### src/rtl/snake_seq_pkg.sv
// rtl/snake_seq_pkg.sv - shared states, sizes and level map for the snake sequencing controller
package snake_seq_pkg;

    typedef enum logic [2:0] {
        S_IDLE  = 3'd0,
        S_GO    = 3'd1,
        S_WAIT  = 3'd2,
        S_DRAIN = 3'd3,
        S_ERR   = 3'd4
    } seq_state_t;

    localparam int NUM_LEVELS = 5;
    localparam int NUM_CELLS  = 8;

    localparam logic [NUM_CELLS-1:0] LEVEL_MASK [0:NUM_LEVELS-1] = '{
        8'h01, 8'h06, 8'h18, 8'h60, 8'h80
    };

    // Levels beyond the last one map to no cells rather than indexing past the table.
    function automatic logic [NUM_CELLS-1:0] level_mask(input logic [2:0] lvl);
        return (lvl < 3'(NUM_LEVELS)) ? LEVEL_MASK[lvl] : '0;
    endfunction

endpackage

### src/rtl/snake_seq_wdog.sv
// rtl/snake_seq_wdog.sv - per-level watchdog counter; expired flags the last allowed stalled WAIT cycle
module snake_seq_wdog #(
    parameter int TIMEOUT_CYCLES = 15
) (
    input  logic clk,
    input  logic rst_n,
    input  logic clear,
    input  logic enable,
    output logic expired
);

    localparam int CW = $clog2(TIMEOUT_CYCLES + 1);

    logic [CW-1:0] count;

    always_ff @(posedge clk or negedge rst_n) begin
        if (!rst_n) begin
            count <= '0;
        end else if (clear) begin
            count <= '0;
        end else if (enable) begin
            count <= count + CW'(1);
        end
    end

    assign expired = enable && (count == CW'(TIMEOUT_CYCLES - 1));

endmodule

### src/rtl/snake_seq_ctrl.sv
// rtl/snake_seq_ctrl.sv - level-by-level go/done sequencer for the eight-cell snake network
// Optional watchdog and ERR state compiled in with SNAKE_SEQ_WATCHDOG_EN.
module snake_seq_ctrl
    import snake_seq_pkg::*;
#(
    parameter int TIMEOUT_CYCLES = 15
) (
    input  logic                 clk,
    input  logic                 rst_n,
    input  logic                 start_valid,
    output logic                 start_ready,
    output logic [NUM_CELLS-1:0] cell_go,
    input  logic [NUM_CELLS-1:0] cell_done,
    output logic                 out_valid,
    input  logic                 out_ready,
    output logic                 busy,
    output logic [2:0]           level,
    output logic                 error
);

    localparam logic [2:0] LAST_LEVEL = 3'(NUM_LEVELS - 1);

    seq_state_t           state;
    logic [NUM_CELLS-1:0] pending;
    logic [NUM_CELLS-1:0] pending_next;
    logic [NUM_CELLS-1:0] cur_mask;
    logic                 wd_expired;

    assign cur_mask     = level_mask(level);
    assign pending_next = pending & ~(cell_done & cur_mask);

    assign start_ready = (state == S_IDLE);
    assign busy        = (state != S_IDLE);
    assign out_valid   = (state == S_DRAIN);

    // cell_go is loaded on entry to GO so the pulse coincides with the GO cycle.
    always_ff @(posedge clk or negedge rst_n) begin
        if (!rst_n) begin
            state   <= S_IDLE;
            level   <= '0;
            cell_go <= '0;
            pending <= '0;
        end else begin
            cell_go <= '0;
            case (state)
                S_IDLE: begin
                    if (start_valid) begin
                        level   <= '0;
                        cell_go <= level_mask(3'd0);
                        state   <= S_GO;
                    end
                end
                S_GO: begin
                    pending <= cur_mask;
                    state   <= S_WAIT;
                end
                S_WAIT: begin
                    pending <= pending_next;
                    if (pending_next == '0) begin
                        if (level == LAST_LEVEL) begin
                            state <= S_DRAIN;
                        end else begin
                            level   <= level + 3'd1;
                            cell_go <= level_mask(level + 3'd1);
                            state   <= S_GO;
                        end
                    end else if (wd_expired) begin
                        state <= S_ERR;
                    end
                end
                S_DRAIN: begin
                    if (out_ready) begin
                        level <= '0;
                        state <= S_IDLE;
                    end
                end
                default: begin
                    state <= S_ERR;
                end
            endcase
        end
    end

`ifdef SNAKE_SEQ_WATCHDOG_EN
    logic wd_clear;
    logic wd_enable;

    assign wd_clear  = (state == S_GO);
    assign wd_enable = (state == S_WAIT) && (pending_next != '0);

    snake_seq_wdog #(
        .TIMEOUT_CYCLES(TIMEOUT_CYCLES)
    ) u_wdog (
        .clk     (clk),
        .rst_n   (rst_n),
        .clear   (wd_clear),
        .enable  (wd_enable),
        .expired (wd_expired)
    );

    // ERR is left only through reset, so decoding it gives a sticky flag.
    assign error = (state == S_ERR);
`else
    assign wd_expired = 1'b0;
    assign error      = (TIMEOUT_CYCLES < 0);
`endif

endmodule

### config.mk
export PLATFORM = ihp-sg13g2
export DESIGN_NAME = snake_seq_ctrl
export DESIGN_NICKNAME = d
export VERILOG_FILES = /design/src/rtl/snake_seq_pkg.sv /design/src/rtl/snake_seq_wdog.sv /design/src/rtl/snake_seq_ctrl.sv
export SDC_FILE = /design/constraint.sdc
export NUM_CORES = 1
export LEC_CHECK = 0
export ABC_AREA = 1
export BUFFER_PORTS_ARGS = -buffer_cell sg13g2_buf_2
export CORE_MARGIN = 35
export CORE_UTILIZATION = 48
export DETAILED_ROUTE_END_ITERATION = 10
export GPL_TIMING_DRIVEN = 1
export PLACE_DENSITY = 0.77
export SYNTH_ARGS = -nofsm -noshare
export SYNTH_HDL_FRONTEND = slang
export SYNTH_SLANG_ARGS = --single-unit
export TNS_END_PERCENT = 1
### constraint.sdc
create_clock -name clk -period 1.1 [get_ports clk]
set_input_delay 0.055 -clock clk [delete_from_list [all_inputs] [get_ports clk]]
set_output_delay 0.055 -clock clk [all_outputs]
set_load 0.005 [all_outputs]
## Yosys cells after proc, flatten, opt, wreduce, memory -nomap -nowiden

Memory sizes are Yosys's and may differ from the RTL's.
Cells that the tools add are included.

- Input bits: 12
- Memories: 2
- Memory bits (read-only): 128
- Output and inout port bits: 15
- Logic and storage cells: 51
- Register bits: 22

- $add $sub $neg: 1
- Equality and inequality tests: 8
- $lt $le $gt $ge: 4
- Muxes and demuxes: 20
- Reduce and logical (&&, ||, !) cells: 7
- Bitwise logic cells: 5

Memories:

| memory | words | bits a word | rd ports | clocked after Yosys merged registers in | write ports | line | source |
|---|---|---|---|---|---|---|---|
| (name not given) | 8 | 8 | 1 | 0 | 0 | snake_seq_pkg.sv:21 | `return (lvl < 3'(NUM_LEVELS)) ? LEVEL_MASK[lvl] : '0;` |
| (name not given) | 8 | 8 | 1 | 0 | 0 | snake_seq_pkg.sv:21 |  |

Operator list:

| cell | count |
|---|---|
| 8-bit two-way mux | 8 |
| 8-bit case mux with 2 select lines | 2 |
| 3-bit two-way mux | 6 |
| 8-bit bitwise AND | 2 |
| 3-bit case mux with 4 select lines | 1 |
| 3-bit case mux with 3 select lines | 1 |
| 4-bit >= comparator, second input constant | 2 |
| 8-bit zero test | 1 |
| 3-bit inverter with 4-bit output | 2 |
| 8-bit inverter | 1 |
| 3-bit by 2-bit == test with 1-bit output, second input constant | 2 |
| 3-bit < comparator, second input constant | 2 |
| 2-bit inequality test, second input constant | 3 |
| 3-bit nonzero test | 2 |
| 5-bit AND reduction | 1 |
| 3-bit by 1-bit adder with 3-bit output, second input constant | 1 |
| 3-bit by 1-bit == test with 1-bit output, second input constant | 1 |
| 3-bit == test, second input constant | 1 |
| 3-bit zero test | 1 |
| 3-bit AND reduction | 1 |
| 2-bit two-way mux | 1 |
| 2-bit by 1-bit inequality test with 1-bit output, second input constant | 1 |
| 2-bit nonzero test | 1 |
| 1-bit two-way mux | 1 |

## Longest topological paths before layout

Gate-level depths: netlist of run 1.

- Depth after elaboration: 11
- Mapped depth: 12
- Mapped depth without buffers: 11

## Worst setup path after synthesis of run 1

No wires, ideal clock.

- Path type: register -> register
- From: register level[1]
- To: register state[1]
- Arrival: 989 ps
- Cell stages (with the launch flop): 12
- Buffers on the path: 1
- Library setup time: 120 ps
- Data required time: 980 ps
- Clock period less this slack: 1109 ps
- Slack: -9 ps
- Cell sequence: dfrbpq_1 buf_16 nand2_2 nor2_2 nand2_2 nand2_2 nand2_2 nor2_2 nand2_2 nand2_2 nand3_1 nor2b_1

- Cells in the longest elaborated chain, start to end: 11
- Elaborated cells on any way between the ends: 16
- Those cells by class: 1 x order compare; 2 x eq/ne; 6 x mux; 4 x bitwise; 2 x reduce/logical; 1 x memory

RTL lines:

| what | line | source |
|---|---|---|
| from (decl) | snake_seq_ctrl.sv:17 | `output logic [2:0] level,` |
| from (signal assigned) | snake_seq_ctrl.sv:63 | `level <= level + 3'd1;` |
| 3-bit inverter with 4-bit output (not written as such) | snake_seq_pkg.sv:21 |  |
| memory 8 x 8 bit | n/a |  |
| 8-bit two-way mux (not written as such) (2 in series) | snake_seq_pkg.sv:21 |  |
| 8-bit two-way mux | snake_seq_pkg.sv:21 |  |
| 8-bit bitwise AND | snake_seq_ctrl.sv:30 | `assign pending_next = pending & ~(cell_done & cur_mask);` |
| 8-bit inverter | snake_seq_ctrl.sv:30 |  |
| 8-bit bitwise AND | snake_seq_ctrl.sv:30 |  |
| 8-bit zero test | snake_seq_ctrl.sv:59 | `if (pending_next == '0) begin` |
| 2-bit inequality test (no line) | n/a |  |
| 3-bit AND reduction (no line) | n/a |  |
| to (signal assigned) | snake_seq_ctrl.sv:39 | `state <= S_IDLE;` |
| to (signal assigned) | snake_seq_ctrl.sv:61 | `state <= S_DRAIN;` |
| to (signal assigned) | snake_seq_ctrl.sv:65 | `state <= S_GO;` |
| to (decl) | snake_seq_ctrl.sv:23 | `seq_state_t state;` |

Parallel ways exist; a longest one is shown, timed or not. The select of a mux whose other input is x is not followed.
A chain may end at the register's enable or synchronous reset.

## Final worst setup path of run 1

- From: register level[2]
- To: register pending[4]

- Cells in the longest elaborated chain, start to end: 9
- Elaborated cells on any way between the ends: 10
- Those cells by class: 1 x order compare; 4 x mux; 4 x bitwise; 1 x memory

RTL lines:

| what | line | source |
|---|---|---|
| 3-bit inverter with 4-bit output (not written as such) | snake_seq_pkg.sv:21 |  |
| memory 8 x 8 bit | n/a |  |
| 8-bit two-way mux (not written as such) (2 in series) | snake_seq_pkg.sv:21 |  |
| 8-bit two-way mux * | snake_seq_pkg.sv:21 |  |
| 8-bit bitwise AND | snake_seq_ctrl.sv:30 |  |
| 8-bit inverter | snake_seq_ctrl.sv:30 |  |
| 8-bit bitwise AND | snake_seq_ctrl.sv:30 |  |
| 8-bit case mux with 2 select lines * | snake_seq_ctrl.sv:45 | `case (state)` |
| to (signal assigned) | snake_seq_ctrl.sv:54 | `pending <= cur_mask;` |
| to (signal assigned) | snake_seq_ctrl.sv:58 | `pending <= pending_next;` |
| to (decl) | snake_seq_ctrl.sv:24 | `logic [NUM_CELLS-1:0] pending;` |

Every way passes the cells marked *; elsewhere a longest branch is shown, timed or not. The select of a mux whose other input is x is not followed.

==> results of run 1 <==
## power groups by stage
stage / clock, uW / combinational, uW / sequential, uW
2_1_floorplan: 0 / 652 / 1200
4_1_cts: 254 / 978 / 1210
3_3_place_gp: 0 / 891 / 1220
5_1_grt: 276 / 1110 / 1220
3_5_place_dp: 0 / 902 / 1220
6_report: 248 / 992 / 1210
## Yosys cell counts
cell type | number | area (um^2)
nor2_2 | 8 | 87.1
inv_1 | 9 | 49.0
buf_1 | 5 | 36.3
nand4_1 | 3 | 32.7
nand2b_1 | 1 | 9.07
o21ai_1 | 10 | 90.7
nor3_1 | 3 | 27.2
a21oi_1 | 1 | 9.07
a22oi_1 | 3 | 32.5
tielo | 1 | 7.26
nand2_2 | 10 | 109
dfrbpq_1 | 18 | 882
nand3_1 | 11 | 99.8
nor2_1 | 15 | 109
nand2_1 | 22 | 160
buf_16 | 2 | 90.7
nor2b_1 | 3 | 27.2
## final cells by class
type                            instances  share of cell area [%]
Sequential cell                        18                    38.4
Tie cell                                1                   0.314
Inverter                                9                    2.12
Clock buffer                            6                    2.28
Timing Repair Buffer                   57                    21.4
Multi-Input combinational cell         90                    35.0
Clock inverter                          2                   0.471
## state kept, by name (all words and copies together), names as in the netlist
| name | cells |
|---|---|
| cell_go | 5 |
| pending | 8 |
| level | 3 |
| state | 2 |
## what timing repair did
action	4_1_cts	5_1_grt
setup buffers	12	2
resized for setup	5	2
pin swaps	12	2
setup endpoints to repair	9	11
## per-stage QoR
| step | util (%) | area (um^2) | instances | TNS, ns |
|---|---|---|---|---|
| 4_1_cts | 65.2 | 2290 | 181 | -0.00718 |
| 5_1_grt | 65.8 | 2310 | 183 | -1.15 |
| 3_5_place_dp | 60.2 | 2110 | 161 | -0.255 |
| 2_1_floorplan | - | 1860 | 125 | 0 |
| 3_3_place_gp | 60.2 | 2110 | 161 | -0.0783 |
| 6_report | 65.8 | 2310 | 183 | -0.296 |
## how the worst min path moves through the flow
stage,endpoint,cells after the start,slack (ns)
2_1_floorplan,cell_go[0]$_DFF_PN0_,0,0.15
3_5_place_dp,cell_go[0]$_DFF_PN0_,3,0.25
5_1_grt,cell_go[0]$_DFF_PN0_,3,0.06
3_3_place_gp,cell_go[0]$_DFF_PN0_,3,0.24
6_report,cell_go[0]$_DFF_PN0_,3,0.07
4_1_cts,cell_go[0]$_DFF_PN0_,3,0.06
## layer usage
| layer | wire, um | global-route usage, % |
|---|---|---|
| Metal2 | 2200 | 8.05 |
| Metal3 | 1950 | 5.68 |
| Metal4 | 188 | 0 |
| Metal5 | 0 | 0 |
## cells by family (layout without fill, tap and decap cells)
| group | count (synthesis) | count (layout) | share of synthesized area [%] |
|---|---|---|---|
| other | 1 | 1 | 0.391 |
| AND/OR/NAND/NOR | 76 | 76 | 35.5 |
| flip-flops | 18 | 18 | 47.5 |
| buffers and inverters | 16 | 74 | 9.47 |
| AO/OA/AOI/OAI | 14 | 14 | 7.12 |
## cell usage in the layout (no fill, tap or decap), types with 10 or more instances in the layout
cell	netlist	layout
o21ai_1	10	10
inv_1	9	11
buf_2	0	32
nand2_1	22	20
buf_1	5	29
nand2_2	10	12
nor2_1	15	13
nand3_1	11	11
dfrbpq_1	18	15
nor2_2	8	10
## worst register-to-register path, delay by kind of cell, from the launching register on
| family | cells | stage delay, ns |
|---|---|---|
| and+or+nand+nor | 3 | 0.30 |
| buffers and inverters | 7 | 0.48 |
| DFF | 1 | 0.23 |
| AOI/OAI and AO/OA | 1 | 0.06 |
==> flow_summary.ini, run 1 <==
[place]
gp_congestion = 0.493
pre_cts_slack_ns = -0.0508
dpl.hpwl_um = 3440
io_buffer_count = 25

[layout]
syn2layout_area_growth_pct = 24.3
multi_input_area_um2 = 807
antennaDiodeCount = 0
fillers = 191
final_net_count = 194
drive_above_1_share_pct = 32.2
seqCellArea_um2 = 887

[detailed_routing]
drt_iter0_markers = 67
viasPerCell = 5.39
vias = 987
routedWlPerCell_um = 23.7
dr.pass1.iters = 4
ant_nets = 0
drc = 0
drt_wl_total_um = 4330

[logic_synthesis]
syn_avg_cell_area_um2 = 14.9
ys_warn_count = 1
netlist_area_um2 = 1860
synth_fp_nets = 137
syn_inst = 125
ys_ff_latch = 18
post_synth_num_cell_types = 17
yosysSeqAreaShare_pct = 47.5

[floorplan]
core-area_um2 = 3510
start_util_pct = 52.9
dieArea_um2 = 17500
die-height_um = 132
nWellTaps = 0
num_rows = 15
die_width_um = 132
ios = 27

[worst_setup_path]
endpoint = pending[4]$_DFFE_PN0P_
cpMaxStageDelayCell = dfrbpq_2
crit_type = reg -> reg
reg2reg_slack_ns = -0.06
ff2ff_path_depth = 11
crit_family = buffers and inverters
path_buf_inv = 7
crit_arrival_ns = 1.24
cp-startpoint = level[2]$_DFFE_PN0P_
start_kind = flop
crit_top_cell = buf_1
cp_num_cells = 11
r2r_start = level[2]$_DFFE_PN0P_
worstPathCellList = nor2_2 > nand3_1 > buf_1 > buf_1 > buf_1 > buf_1 > buf_1 > buf_1 > buf_1 > nor2_2 > o21ai_1
endpoint_kind = flop
critical_path.max_stage_delay_ns = 0.23
path_max_fanout = 5
required_ns = 1.18
r2r-end = pending[4]$_DFFE_PN0P_

[clocking]
cts_max_level = 2
clockBufferDepth = 2
root_buffer = buf_2
insertion_delay_ns = 0.19
cts_tree = done
cts_made_buffers = 5
clk_pin_slew_worst_paths_ns = 0.07
numClockSinks = 18
cts_hold_buf = 0

[timing]
maxSlewViolCount = 0
maxSlewHeadroom_pct = 90.9
period_share_pct = 106
whs_ns = 0.0678
finalHoldViolCount = 0
fin_ws_ns = -0.0644
max_freq_mhz = 859
finalSetupViolCount = 7
max_slew.worst_pin.slew_ns = 0.228
fin_crit_ns = 1.16
clock_skew_ns = 0.0151
fanout_violations = 0
rsz0062_at_grt = true

[power_and_ir_drop]
p_comb_share_pct = 40.5
p_leak_uw = 0.0853
sw_frac_of_total_pct = 32.6
p_clk_share_pct = 10.1
seqPwrFrac_pct = 49.4
power.net_switching_uw = 801
ir_drop_mv = 5.80
internal_power_uw = 1650
totalPowerFinal_uw = 2450
p_per_area_nw_per_um2 = 1060

[global_routing]
first_global_vias = 994
grt.overflow.total = 0
grt_pass1_wl_um = 6570
grt_antenna_before_repair = 0
grt_usage_pct = 3.37
grt_max_degree = 9

[status]
status = finished, violations left
violations = setup timing

[run]
maxCapViolCount = 0

[min_path]
min_from = start_valid
holdCritPathClass = in -> reg
Note: power is estimated with default switching activity, not from simulation.
==> run 2: changes to the inputs <==
ABC_AREA = not set   (was 1)
==> flow_summary.ini, run 2 <==
[global_routing]
grt_max_degree = 9
first_global_vias = 1130
grt_usage_pct = 3.63
grt_antenna_before_repair = 0
grt.overflow.total = 0
grt_pass1_wl_um = 7300

[floorplan]
die_width_um = 133
ios = 27
die-height_um = 133
start_util_pct = 50.7
num_rows = 16
dieArea_um2 = 17800
nWellTaps = 0
core-area_um2 = 3800

[power_and_ir_drop]
p_comb_share_pct = 34.9
power.net_switching_uw = 742
p_per_area_nw_per_um2 = 1000
p_leak_uw = 0.0996
p_clk_share_pct = 11.1
internal_power_uw = 1600
ir_drop_mv = 6.48
seqPwrFrac_pct = 53.9
totalPowerFinal_uw = 2340
sw_frac_of_total_pct = 31.7

[detailed_routing]
drt_iter0_markers = 72
route.metal3.wl_um = 2090
wl_metal2_um = 2440
viasPerCell = 6.03
drc = 0
ant_nets = 0
dr_wl_metal4_um = 208
drt_wl_total_um = 4740
maxUsedRoutingLayer = Metal4
routedWlPerCell_um = 25.8
dr.pass1.iters = 4
vias = 1109

[logic_synthesis]
yosys.area.top_type = dfrbpq_1
synthFlopType = dfrbpq_1
syn_avg_cell_area_um2 = 14.5
ys_ff_latch = 18
netlist.area_leader.share_pct = 45.7
synth.top_cells.by_count = dfrbpq_1, inv_1, o21ai_1
syn_inst = 133
synth_most_common_cell = dfrbpq_1
synthTopCellsByArea = dfrbpq_1, o21ai_1, a221oi_1
yosysSeqAreaShare_pct = 45.7
post_synth_num_cell_types = 25
netlist_area_um2 = 1930
ys_warn_count = 1
synth_fp_nets = 145

[worst_setup_path]
required_ns = 1.19
path_max_fanout = 6
crit_type = reg -> reg
worstPathCellList = buf_2 > or2_1 > o21ai_1 > nand4_1 > nor2_2 > buf_2 > nand4_1 > nand3_1
cp-startpoint = level[0]$_DFFE_PN0P_
crit_arrival_ns = 1.39
ff2ff_path_depth = 8
endpoint = level[0]$_DFFE_PN0P_
start_kind = flop
critical_path.max_stage_delay_ns = 0.22
endpoint_kind = flop
r2r_start = level[0]$_DFFE_PN0P_
r2r-end = level[0]$_DFFE_PN0P_
cpMaxStageDelayCell = dfrbpq_2
reg2reg_slack_ns = -0.20

[timing]
finalHoldViolCount = 0
maxSlewHeadroom_pct = 90.2
max_slew.worst_pin.slew_ns = 0.247
fin_ws_ns = -0.200
fin_crit_ns = 1.30
fanout_violations = 0
period_share_pct = 118
maxSlewViolCount = 0
clock_skew_ns = 0.0235
max_freq_mhz = 769
rsz0062_at_grt = true
finalSetupTns_ns = -1.49
finalSetupViolCount = 10

[clocking]
numClockSinks = 18
cts_max_level = 2
cts_tree = done
clk_pin_slew_worst_paths_ns = 0.08
insertion_delay_ns = 0.20
clockBufferDepth = 2
cts_made_buffers = 5
root_buffer = buf_2

[layout]
final_cell_mix = buf_2, buf_1, inv_1
fin_util_pct = 61.5
fillers = 223
largest_register = pending
seqCellArea_um2 = 887
drive_above_1_share_pct = 22.8
multi_input_area_um2 = 844
largest_register_ffs = 8
antennaDiodeCount = 0
syn2layout_area_growth_pct = 21.3
reg_top3 = pending (8), cell_go (5), level (3)
final_net_count = 195
final_common_cell = buf_2

[run]
maxCapViolCount = 0

[min_path]
hold_depth = 3
holdCritPathClass = in -> reg

[place]
dpl.hpwl_um = 3780
gp_congestion = 0.494
io_buffer_count = 25

[status]
status = finished, violations left
violations = setup timing
## run 2: final cells by class
cell class	count	area share (%)
clock buffer	6	2.25
clock inverter	2	0.465
inverter	15	3.49
multi-input combinational	87	36.1
sequential	18	37.9
tie	1	0.310
timing repair buffer	55	19.5
## run 2: timing repair
item,CTS,global route
setup endpoints to repair,10,10
gates resized for setup,6,1
pin swaps,7,2
hold buffers,0,0
setup buffers,4,0
## run 2: critical path, delay by kind of cell, from the launching register on
family	cells	cell delay, ns
flops	1	0.22
buf+inv	2	0.20
simple gates	5	0.66
compound gates	1	0.10
## run 2: worst min path at each step
stage | from | to | slack, ns
6_report | start_valid | cell_go[0]$_DFF_PN0_ | 0.04
5_1_grt | start_valid | cell_go[0]$_DFF_PN0_ | 0.04
4_1_cts | start_valid | cell_go[0]$_DFF_PN0_ | 0.03
3_5_place_dp | start_valid | cell_go[0]$_DFF_PN0_ | 0.24
3_3_place_gp | start_valid | cell_go[0]$_DFF_PN0_ | 0.24
2_1_floorplan | rst_n | cell_go[0]$_DFF_PN0_ | 0.15
## run 2: cells by family after synthesis
kind of cell / synth area share [%]
flip-flops: 45.7
AND/OR/NAND/NOR: 24.7
other: 0.376
buffers and inverters: 10.5
AO/OA/AOI/OAI: 18.6
## run 2: metal layers
metal	vias to the layer above	track usage (%)
Metal5	-	0
Metal4	0	0.101
Metal2	499	9.29
Metal3	41	5.52
Metal1	569	-
## run 2: power by group through the flow
stage	logic [uW]	clock network [uW]	registers [uW]
2_1_floorplan	501	0	1220
3_3_place_gp	734	0	1270
6_report	818	261	1260
3_5_place_dp	762	0	1280
5_1_grt	913	294	1280
4_1_cts	804	269	1260
## run 2: per-stage QoR
stage / hold WS [ns] / area, um^2 / setup WS [ns] / cells
after floorplan: 0.151 / 1930 / -0.103 / 133
after global placement: 0.236 / 2230 / -0.0865 / 172
after detailed placement: 0.236 / 2230 / -0.141 / 172
after CTS: 0.0302 / 2340 / -0.106 / 184
after global routing: 0.0379 / 2340 / -0.284 / 184
final: 0.0407 / 2340 / -0.200 / 184
==> run 3: changes to the inputs <==
MAX_ROUTING_LAYER = Metal4   (was not set)
==> flow_summary.ini, run 3 (synthesis gave the netlist of run 2 again) <==
[worst_setup_path]
ff2ff_path_depth = 8
crit_type = reg -> reg
r2r_start = level[1]$_DFFE_PN0P_
r2r-end = level[0]$_DFFE_PN0P_
start_kind = flop
crit_arrival_ns = 1.38
cp-startpoint = level[1]$_DFFE_PN0P_
endpoint_kind = flop
reg2reg_slack_ns = -0.19
path_max_fanout = 5
required_ns = 1.19
endpoint = level[0]$_DFFE_PN0P_

[detailed_routing]
wl_metal2_um = 2530
routedWlPerCell_um = 25.9
drc = 0
drt_iter0_markers = 76
viasPerCell = 5.94
dr.pass1.iters = 4
ant_nets = 0
drt_wl_total_um = 4760
route.metal3.wl_um = 2080
dr_wl_metal4_um = 154
vias = 1093

[global_routing]
grt_usage_pct = 5.00
grt_pass1_wl_um = 7280
grt_max_degree = 9
grt_antenna_before_repair = 0
grt.overflow.total = 0
first_global_vias = 1147

[layout]
largest_register_ffs = 8
antennaDiodeCount = 0
reg_top3 = pending (8), cell_go (5), level (3)
drive_above_1_share_pct = 22.8
final_cell_mix = buf_2, buf_1, inv_1
syn2layout_area_growth_pct = 21.3
final_common_cell = buf_2
largest_register = pending
final_net_count = 195

[timing]
finalHoldViolCount = 0
period_share_pct = 118
fin_crit_ns = 1.29
fanout_violations = 0
finalSetupViolCount = 10
max_freq_mhz = 773
maxSlewHeadroom_pct = 90.3
rsz0062_at_grt = true
fin_ws_ns = -0.194
max_slew.worst_pin.slew_ns = 0.243
maxSlewViolCount = 0
clock_skew_ns = 0.0226

[clocking]
clockBufferDepth = 2
cts_tree = done
cts_hold_buf = 0
numClockSinks = 18
insertion_delay_ns = 0.20
root_buffer = buf_2
cts_made_buffers = 5
cts_max_level = 2
clk_pin_slew_worst_paths_ns = 0.08

[floorplan]
ios = 27
dieArea_um2 = 17800
start_util_pct = 50.7
num_rows = 16
core-area_um2 = 3800
die_width_um = 133
die-height_um = 133
nWellTaps = 0

[place]
dpl.hpwl_um = 3780
io_buffer_count = 25
gp_congestion = 0.612
pre_cts_slack_ns = -0.141

[run]
maxCapViolCount = 0

[power_and_ir_drop]
totalPowerFinal_uw = 2350
p_leak_uw = 0.0996
ir_drop_mv = 6.47
p_per_area_nw_per_um2 = 1000

[status]
status = finished, violations left
violations = setup timing

[min_path]
holdCritPathClass = in -> reg
hold_depth = 3
run 3: cell counts in the layout (fill, tap and decap cells not counted):
No cell type changed its count.
run 3: metrics by stage:
step           instance area (um^2)  TNS [ns]  util, %  instances  hold slack, ns
3_5_place_dp                   2230     -1.07     58.5        172           0.236
2_1_floorplan                  1930    -0.665        -        133           0.151
6_report                       2340     -1.47     61.5        184          0.0390
5_1_grt                        2340     -2.23     61.5        184          0.0381
4_1_cts                        2340    -0.620     61.5        184          0.0302
3_3_place_gp                   2230    -0.641     58.5        172           0.236
run 3: worst max-delay path: stages (launching register included):
cell and delay, ns:
dfrbpq_2 0.22, buf_2 0.10, nand2b_1 0.09, o21ai_1 0.11
nand4_1 0.23, nor2_2 0.15, buf_2 0.12, nand4_1 0.09
nand3_1 0.07
run 3: routing by layer:
layer   vias to the layer above  GRT usage [%]  share of wire, %
Metal1                      572              -                 -
Metal2                      492           9.24                53
Metal5                        -              -                 0
Metal3                       29           5.52                44
Metal4                        0          0.101               3.2
run 3: what timing repair did:
action                                 CTS  global route
resized for setup                        6             1
setup endpoints to repair               10            10
pin swaps                                7             2
endpoints found under the hold margin    0             0
setup buffers                            4             0
run 3: layout make-up:
class                           count  area [um^2]
Multi-Input combinational cell     87          844
Clock inverter                      2         10.9
Tie cell                            1         7.26
Inverter                           15         81.6
Clock buffer                        6         52.6
Timing Repair Buffer               55          455
Sequential cell                    18          887
Fill cell                         223         1460
run 3: worst min-delay path by stage:
stage               slack (ns)         from                   end
floorplan                 0.15        rst_n  cell_go[0]$_DFF_PN0_
global placement          0.24  start_valid  cell_go[0]$_DFF_PN0_
detailed placement        0.24  start_valid  cell_go[0]$_DFF_PN0_
CTS                       0.03  start_valid  cell_go[0]$_DFF_PN0_
global route              0.04  start_valid  cell_go[0]$_DFF_PN0_
finish                    0.04  start_valid  cell_go[0]$_DFF_PN0_
run 3: power by group:
| group | total, uW | internal [uW] | switching [uW] |
|---|---|---|---|
| clock network | 261 | 106 | 155 |
| registers | 1270 | 1150 | 113 |
| logic | 819 | 340 | 479 |
| total | 2350 | 1600 | 747 |
